[src/rtl/alu_result_stage.sv]
// Registered ALU result stage: 2-entry skid FIFO toward writeback, architectural
// flag register, and branch-condition evaluation on the committed flags.
module alu_result_stage #(
  parameter int WIDTH      = 16,
  parameter int REG_ADDR_W = 3
) (
  input  logic                  clk,
  input  logic                  rst,
  input  logic                  in_valid,
  output logic                  in_ready,
  input  logic [WIDTH-1:0]      in_result,
  input  logic                  in_z,
  input  logic                  in_n,
  input  logic                  in_c,
  input  logic                  in_v,
  input  logic                  in_flag_we,
  input  logic [REG_ADDR_W-1:0] in_dest,
  output logic                  out_valid,
  input  logic                  out_ready,
  output logic [WIDTH-1:0]      out_result,
  output logic [REG_ADDR_W-1:0] out_dest,
  output logic [3:0]            out_flags,
  output logic [3:0]            flags_q,
  input  logic [2:0]            cond_sel,
  output logic                  cond_true
);

  // state | meaning
  // EMPTY | no entry held
  // ONE   | main register M holds the head entry
  // TWO   | M holds the head, skid register S holds the next entry
  typedef enum logic [1:0] {
    EMPTY = 2'd0,
    ONE   = 2'd1,
    TWO   = 2'd2
  } state_t;

  state_t state_q, state_d;

  logic [WIDTH-1:0]      m_result, s_result;
  logic [REG_ADDR_W-1:0] m_dest, s_dest;
  logic [3:0]            m_flags, s_flags;
  logic [3:0]            in_flags;
  logic                  accept, emit;
  logic                  load_m, load_s, move_s;

  assign in_flags  = {in_n, in_z, in_c, in_v};
  assign in_ready  = (state_q != TWO);
  assign out_valid = (state_q != EMPTY);
  assign accept    = in_valid & in_ready;
  assign emit      = out_valid & out_ready;

  always_ff @(posedge clk or posedge rst) begin
    if (rst) state_q <= EMPTY;
    else     state_q <= state_d;
  end

  always_comb begin
    state_d = state_q;
    load_m  = 1'b0;
    load_s  = 1'b0;
    move_s  = 1'b0;
    case (state_q)
      EMPTY: begin
        if (accept) begin
          load_m  = 1'b1;
          state_d = ONE;
        end
      end
      ONE: begin
        if (accept && !emit) begin
          load_s  = 1'b1;
          state_d = TWO;
        end else if (accept && emit) begin
          load_m  = 1'b1;
        end else if (emit) begin
          state_d = EMPTY;
        end
      end
      TWO: begin
        if (emit) begin
          move_s  = 1'b1;
          state_d = ONE;
        end
      end
      default: state_d = EMPTY;
    endcase
  end

  always_ff @(posedge clk or posedge rst) begin
    if (rst) begin
      m_result <= '0;
      m_dest   <= '0;
      m_flags  <= '0;
      s_result <= '0;
      s_dest   <= '0;
      s_flags  <= '0;
    end else begin
      if (load_m) begin
        m_result <= in_result;
        m_dest   <= in_dest;
        m_flags  <= in_flags;
      end else if (move_s) begin
        m_result <= s_result;
        m_dest   <= s_dest;
        m_flags  <= s_flags;
      end
      if (load_s) begin
        s_result <= in_result;
        s_dest   <= in_dest;
        s_flags  <= in_flags;
      end
    end
  end

  // Flags commit at accept time so branches see issue order, not writeback order.
  always_ff @(posedge clk or posedge rst) begin
    if (rst)                      flags_q <= 4'b0000;
    else if (accept && in_flag_we) flags_q <= in_flags;
  end

  assign out_result = m_result;
  assign out_dest   = m_dest;
  assign out_flags  = m_flags;

  always_comb begin
    cond_true = 1'b0;
    case (cond_sel)
      3'd0:    cond_true = 1'b1;
      3'd1:    cond_true = flags_q[2];
      3'd2:    cond_true = ~flags_q[2];
      3'd3:    cond_true = flags_q[3];
      3'd4:    cond_true = ~flags_q[3];
      3'd5:    cond_true = flags_q[1];
      3'd6:    cond_true = flags_q[0];
      default: cond_true = 1'b0;
    endcase
  end

endmodule
[config.mk]
export PLATFORM = ihp-sg13g2
export DESIGN_NAME = alu_result_stage
export DESIGN_NICKNAME = d
export VERILOG_FILES = /design/src/rtl/alu_result_stage.sv
export SDC_FILE = /design/constraint.sdc
export NUM_CORES = 1
export LEC_CHECK = 0
export BUFFER_PORTS_ARGS = -buffer_cell sg13g2_buf_2
export CORE_UTILIZATION = 54
export DETAILED_ROUTE_END_ITERATION = 16
export PLACE_DENSITY = 0.82
export RECOVER_POWER = 25
export SLEW_MARGIN = 20
export SYNTH_ARGS = -nofsm -noshare
export SYNTH_HDL_FRONTEND = slang
export SYNTH_SLANG_ARGS = --single-unit
[constraint.sdc]
create_clock -name clk -period 1.45 [get_ports clk]
set_input_delay 0.145 -clock clk [delete_from_list [all_inputs] [get_ports clk]]
set_output_delay 0.145 -clock clk [all_outputs]
set_load 0.05 [all_outputs]
After elaboration in Yosys (flattened, before gate mapping)

Index checks and enable logic that the tools add are counted.

Output and inout port bits: 30
Input port bits: 31
Register bits after elaboration: 52

Bitwise operators: 4
Mux-type cells: 21
Equal/unequal tests: 13
Reductions and logical operators: 9

Operator list:

| kind                 | number |
|---|---|
| $mux W16             | 2 |
| $mux W2              | 5 |
| $eq A3 B3 Y1 const B | 3 |
| $mux W4              | 2 |
| $mux W1              | 7 |
| $pmux W1 S7          | 1 |
| $eq A3 B2 Y1 const B | 2 |
| $mux W3              | 2 |
| $ne A2 B2 Y1 const B | 3 |
| $ne A3 B3 Y1 const B | 2 |
| $pmux W2 S3          | 1 |
| $reduce_and A4 Y1    | 1 |
| $reduce_bool A2 Y1   | 2 |
| $eq A3 B1 Y1 const B | 1 |
| $logic_and A1 B1 Y1  | 3 |
| $logic_not A3 Y1     | 1 |
| $and A1 B1 Y1        | 2 |
| $eq A2 B1 Y1 const B | 1 |
| $eq A2 B2 Y1 const B | 1 |
| $logic_not A2 Y1     | 1 |
| $not A1 Y1           | 2 |
| $pmux W1 S2          | 1 |
| $logic_not A1 Y1     | 1 |

Depth between registers and ports, before layout

Gate-level depths: netlist of the first run.

Word-level depth: 7
Depth in mapped cells: 5
Gate-level depth less buffers: 3

Worst setup path after synthesis of the first run

No wires, ideal clock.

Path type: register -> output
Start: register flags_q[2]
End: output port cond_true
Cell stages (with the launch flop): 4
Data required time: 1.305 ns
Data arrival time: 1.008 ns
Slack: 0.297 ns
Cells stage by stage: dfrbpq_1 -> or2_1 -> a21o_1 -> nand4_1

Word-level cells in the longest chain between the ends: 2

RTL lines:

| item                   | RTL line | source |
|---|---|---|
| start, declared        | 23       | `output logic [3:0] flags_q,` |
| start signal, assigned | 119      | `else if (accept && in_flag_we) flags_q <= in_flags;` |
| $not A1 Y1             | 131      | `3'd2: cond_true = ~flags_q[2];` |
| $pmux W1 S7 (*)        | 128      | `case (cond_sel)` |
| end, declared          | 25       | `output logic cond_true` |

Every way passes the cells marked *; elsewhere a longest branch is shown, timed or not.

Final worst setup path of the first run

Start: register state_q[1]
End: register m_result[15] (netlist: out_result[15])

Word-level cells in the longest chain between the ends: 7
Elaborated cells between the ends (all ways): 18

RTL lines:

| item                                                           | RTL line | source |
|---|---|---|
| start, declared                                                | 38       | `state_t state_q, state_d;` |
| start signal, assigned                                         | 55       | `else state_q <= state_d;` |
| $ne A2 B2 Y1 / $reduce_bool A2 Y1 (equally long branches)      | 48, 49   |  |
| $and A1 B1 Y1, on equally long branches                        | 50, 51   |  |
| $logic_and A1 B1 Y1 / $logic_not A1 Y1 (equally long branches) | 74, 71   |  |
| $mux W1 / $logic_and A1 B1 Y1 (equally long branches)          | 74, 71   |  |
| $mux W1                                                        | 71       | `if (accept && !emit) begin` |
| $pmux W1 S2                                                    | 63       | `case (state_q)` |
| $mux W16 / $reduce_bool A2 Y1 (equally long branches)          | -        |  |
| end signal, assigned                                           | 100      | `m_result <= in_result;` |
| end signal, assigned                                           | 104      | `m_result <= s_result;` |
| end, declared                                                  | 40       | `logic [WIDTH-1:0] m_result, s_result;` |

Several ways; a longest one is shown, not always the timed one.
A chain may end at the register's enable or synchronous reset.

==> results of run 1 <==
## kinds of logic after synthesis
logic type,Yosys count,share of synthesized area
AO/OA/AOI/OAI,5,0.0121
flip-flops,52,0.588
AND/OR/NAND/NOR,19,0.0440
multiplexers,73,0.310
buffers and inverters,13,0.0460
## final timing paths
kind,to,from,slack [ps]
max,out_result[15],state_q[1],380
min,out_result[0],in_result[0],110
max reg2reg,out_result[15],state_q[1],380
min reg2reg,s_flags[1],s_flags[1],320
max in group asynchronous,out_result[8],rst,750
min in group asynchronous,state_q[0],rst,220
## synth_stat cells
cell | count | area (um2)
a21o_1 | 2 | 25.4
a21oi_1 | 1 | 9.07
and3_1 | 1 | 12.7
buf_1 | 1 | 7.26
buf_4 | 2 | 29.0
buf_8 | 6 | 142
dfrbpq_1 | 52 | 2550
inv_1 | 4 | 21.8
mux2_1 | 62 | 1120
mux2_2 | 11 | 220
nand2_1 | 2 | 14.5
nand2b_1 | 2 | 18.1
nand2b_2 | 2 | 29.0
nand3_1 | 1 | 9.07
nand3b_1 | 1 | 12.7
nand4_1 | 3 | 32.7
nor2_1 | 2 | 14.5
nor2_2 | 1 | 10.9
nor2b_1 | 1 | 9.07
o21ai_1 | 2 | 18.1
or2_1 | 3 | 27.2
## critical path: stages, from the launching register on
cell and delay (ps):
dfrbpq_1 240, nand3b_1 190, buf_1 230, mux2_1 170
mux2_1 110
## sequential cells by signal, indices dropped and copies added (netlist names)
signal      count
flags_q         4
s_flags         4
s_result       16
out_dest        3
out_result     16
out_flags       4
s_dest          3
state_q         2
## metal layers
metal / GRT usage / up-vias
Metal5: 0 / -
Metal4: 0 / 0
Metal1: - / 781
Metal2: 0.170 / 592
Metal3: 0.0935 / 10
## report_power, final
| part | total, mW | switching [mW] | internal [mW] |
|---|---|---|---|
| registers | 2.73 | 0.170 | 2.56 |
| clock network | 0.538 | 0.301 | 0.237 |
| logic | 1.17 | 0.612 | 0.555 |
| total | 4.44 | 1.08 | 3.36 |
## final cells by class
cell class / count / area [um2] / area share
Clock buffer: 9 / 131 / 0.0262
Inverter: 4 / 21.8 / 0.00437
Timing Repair Buffer: 78 / 675 / 0.135
Multi-Input combinational cell: 97 / 1590 / 0.319
Clock inverter: 4 / 21.8 / 0.00437
Sequential cell: 52 / 2550 / 0.511
==> impl_metrics.py, run 1 <==
metrics = {
    "route": {
        "wl_um": 6820,
        "top_layer": "Metal4",
        "wl_metal3_um": 2920,
        "avgRoutedWirePerCell_um": 27.9,
        "drtIter0Drc": 53,
        "drt.antenna.violating_nets": 0,
        "first_pass_iters": 4,
        "via_per_inst": 5.67,
        "route.detailed.drc": 0,
        "metal2Wirelength_um": 3850,
        "metal4WireLength_um": 37,
        "vias": 1383,
    },
    "yosys": {
        "syn_area_per_cell_um2": 26.8,
        "yosysSeqAreaShare": 0.588,
        "ys_ff_latch": 52,
        "syn_inst": 162,
        "yosys_warnings": 1,
        "netlist_area_um2": 4330,
        "synthesis.nets": 193,
        "synth_cell_types": 21,
    },
    "finish": {
        "nFillCells": 359,
        "diodes": 0,
        "final_util": 0.642,
        "area_delta_synth_final_pct": 15.0,
        "nets": 273,
        "mostFrequentLayoutCells": "mux2_1 (62), buf_2 (60), dfrbpq_1 (52)",
        "finalNonFillerCells": 244,
        "final_common_cell": "mux2_1",
        "design_area_um2": 4980,
        "final_layout_size_suffix_gt1_frac": 0.340,
    },
    "setup_path": {
        "cp-end-kind": "flip-flop",
        "crit_fanout": 8,
        "crit_type": "reg2reg",
        "cp.arrival_ps": 1180,
        "r2r_cells": 4,
        "crit_path_start_kind": "flip-flop",
        "crit_required_ps": 1560,
    },
    "clocking": {
        "hold_buffers": 0,
        "cts_buffer_depth": 2,
        "cts_sinks": 52,
        "clk_pin_slew_ps": 50,
        "clock_latency_ps": 230,
        "cts_buffers": 9,
        "cts_setup_buffers": 0,
        "cts_tree": "done",
        "cts-root-buf": "buf_4",
        "htreeDepth": 3,
        "ctsResizeCount": 0,
    },
    "power": {
        "ir_worst_vdd_mv": 9.92,
        "totalPowerFinal_mw": 4.44,
        "p_leak_nw": 210,
        "power.density_nw_per_um2": 891,
    },
    "placed_design": {
        "place_congestion": 0.502,
        "dp_hpwl_um": 5520,
        "dp_slack_ps": 377,
        "place_area_um2": 4840,
        "numPortBuffers": 60,
        "dp_cells": 231,
    },
    "die": {
        "rows": 23,
        "die_h_um": 125,
        "io_pins": 61,
        "core_um2": 7760,
        "start_util": 0.558,
        "die_x_um": 125,
        "taps": 0,
        "die_area_um2": 15500,
    },
    "timing": {
        "rsz0062_at_grt": "no",
        "setup_tns_ps": 0,
        "fmax_mhz": 938,
        "min_period_ps": 1070,
        "hold_viol": 0,
        "clock_skew_ps": 4.31,
        "drv_slew": 0,
        "fin_ws_ps": 384,
        "min_period_over_period": 0.735,
        "relSlewSlack": 0.901,
        "fin_hold_ws_ps": 108,
        "drv_fanout": 0,
        "tightest_slew_ps": 247,
        "final-setup-viol-count": 0,
    },
    "hold_path": {
        "hold_depth": 2,
        "holdCritPathClass": "in2reg",
    },
    "grt": {
        "grt_pass1_vias": 1542,
        "antenna_found_initial": 0,
        "grt_first_pass_wirelength_um": 10500,
        "grt_start_max_net_pins": 9,
        "grt-ovfl-total": 0,
        "track_usage": 0.0633,
    },
    "outcome": {
        "outcome": "finished clean",
    },
    "flow_run": {
        "cap_violations": 0,
    },
}
(Power assumes the default switching activity.)
==> inputs of run 2 (changes only) <==
- CORE_UTILIZATION: 54 -> 48
- PLACE_DENSITY: 0.82 -> 0.77
- clock period: 1.45 -> 0.95 ns (I/O delays scaled with it)
==> run 2 against run 1 <==
Compared with the run above: critical path depth stayed put; via count is 4.1% higher; highest routed layer is now Metal5; core utilization is 3.7 points lower; clock-buffer cell count unchanged; die area increased by 8.9%; sequential share of layout area is 1.9 points lower; critical endpoint is now cond_true; total power is 54% higher.
==> impl_metrics.py, run 2 (same netlist as run 1, synthesis figures left out) <==
metrics = {
    "outcome": {
        "outcome": "finished clean",
    },
    "clocking": {
        "cts-root-buf": "buf_4",
        "htreeDepth": 3,
        "clock_latency_ps": 230,
        "cts_sinks": 52,
        "cts_buffer_depth": 2,
        "cts_buffers": 9,
        "hold_buffers": 0,
        "clk_pin_slew_ps": 50,
        "cts_tree": "done",
    },
    "die": {
        "die_h_um": 130,
        "start_util": 0.505,
        "taps": 0,
        "rows": 24,
        "die_area_um2": 16900,
        "io_pins": 61,
        "die_x_um": 130,
        "core_um2": 8580,
    },
    "route": {
        "drt.antenna.violating_nets": 0,
        "route.detailed.drc": 0,
        "via_per_inst": 5.63,
        "first_pass_iters": 5,
        "vias": 1440,
        "avgRoutedWirePerCell_um": 27.4,
        "drtIter0Drc": 92,
        "wl_um": 7020,
    },
    "finish": {
        "nets": 285,
        "area_delta_synth_final_pct": 19.8,
        "nFillCells": 433,
        "mostFrequentLayoutCells": "buf_2 (63), mux2_1 (62), dfrbpq_1 (47)",
        "design_area_um2": 5190,
        "final_layout_size_suffix_gt1_frac": 0.398,
        "diodes": 0,
        "final_common_cell": "buf_2",
    },
    "timing": {
        "fin_hold_ws_ps": 58.2,
        "relSlewSlack": 0.905,
        "drv_slew": 0,
        "rsz0062_at_grt": "yes",
        "final-setup-viol-count": 0,
        "fmax_mhz": 1060,
        "hold_viol": 0,
        "min_period_over_period": 0.993,
        "drv_fanout": 0,
        "min_period_ps": 943,
        "tightest_slew_ps": 237,
        "clock_skew_ps": 4.08,
    },
    "setup_path": {
        "crit_required_ps": 850,
        "crit_type": "reg2out",
        "cp-end-kind": "output pin",
        "r2r-start": "state_q[0]",
        "crit_path_start_kind": "flip-flop",
        "crit_start": "flags_q[2]",
        "cp.arrival_ps": 850,
        "crit_fanout": 3,
    },
    "grt": {
        "grt_first_pass_wirelength_um": 11000,
        "grt_start_max_net_pins": 9,
        "track_usage": 0.0596,
        "grt_pass1_vias": 1627,
        "antenna_found_initial": 0,
        "grt-ovfl-total": 0,
    },
    "hold_path": {
        "hp-start": "in_result[12]",
        "holdCritPathClass": "in2reg",
    },
    "power": {
        "ir_worst_vdd_mv": 11.6,
        "totalPowerFinal_mw": 6.84,
        "p_leak_nw": 247,
        "power.density_nw_per_um2": 1320,
    },
    "placed_design": {
        "place_congestion": 0.486,
        "place_area_um2": 5020,
        "dp_hpwl_um": 5700,
        "numPortBuffers": 60,
    },
    "flow_run": {
        "cap_violations": 0,
    },
}
==> run 2: changes by cell type in the layout (fill, tap and decap cells not counted) <==
cell / delta
dfrbpq_1: -5
buf_1: -2
buf_4: +8
dfrbpq_2: +5
buf_2: +3
buf_8: +3
==> run 2: timing repair <==
action | 4_1_cts | 5_1_grt
setup endpoints to repair | 2 | 13
pin swaps | 2 | 1
setup buffers | 1 | 2
gates resized for setup | 2 | 2
==> run 2: final cells by class <==
type | count | area [um2] | share of cell area
Clock buffer | 9 | 131 | 0.0252
Clock inverter | 4 | 21.8 | 0.00419
Inverter | 4 | 21.8 | 0.00419
Multi-Input combinational cell | 97 | 1590 | 0.306
Sequential cell | 52 | 2560 | 0.492
Timing Repair Buffer | 90 | 875 | 0.168
==> run 2: worst paths after layout <==
check	to	slack (ps)	cells after the start
max	cond_true	7	4
min	out_result[12]	60	2
max reg2reg	out_result[11]	50	5
min reg2reg	s_dest[2]	320	1
max in group asynchronous	state_q[0]	270	4
min in group asynchronous	s_dest[0]	160	2
==> run 2: metal layers <==
| layer | vias up | part of all wire | GRT usage | wire length, um |
|---|---|---|---|---|
| Metal1 | 801 | - | - | - |
| Metal2 | 608 | 0.52 | 0.149 | 3650 |
| Metal3 | 27 | 0.46 | 0.0961 | 3240 |
| Metal4 | 4 | 0.017 | 0 | 122 |
| Metal5 | - | 0.0017 | 0 | 12 |
==> run 2: critical path: stages, from the launching register on <==
cell and delay [ps]:
dfrbpq_2 190, or2_1 70, a21o_1 100, nand4_1 120, buf_4 140
==> run 2: power breakdown <==
part / total [mW] / switching [mW] / internal [mW]
combinational: 1.85 / 0.949 / 0.899
clock: 0.813 / 0.451 / 0.362
sequential: 4.18 / 0.257 / 3.92
==> run 2: per-stage QoR <==
step           std cells   util  setup TNS (ps)  worst slack (ps)
6_report             256  0.605               0              6.96
5_1_grt              256  0.605           -55.1             -55.1
4_1_cts              254  0.605           -18.3             -18.3
3_5_place_dp         240  0.585               0              12.7
3_3_place_gp         240  0.585               0              30.1
2_1_floorplan        162      -           -93.1             -40.6
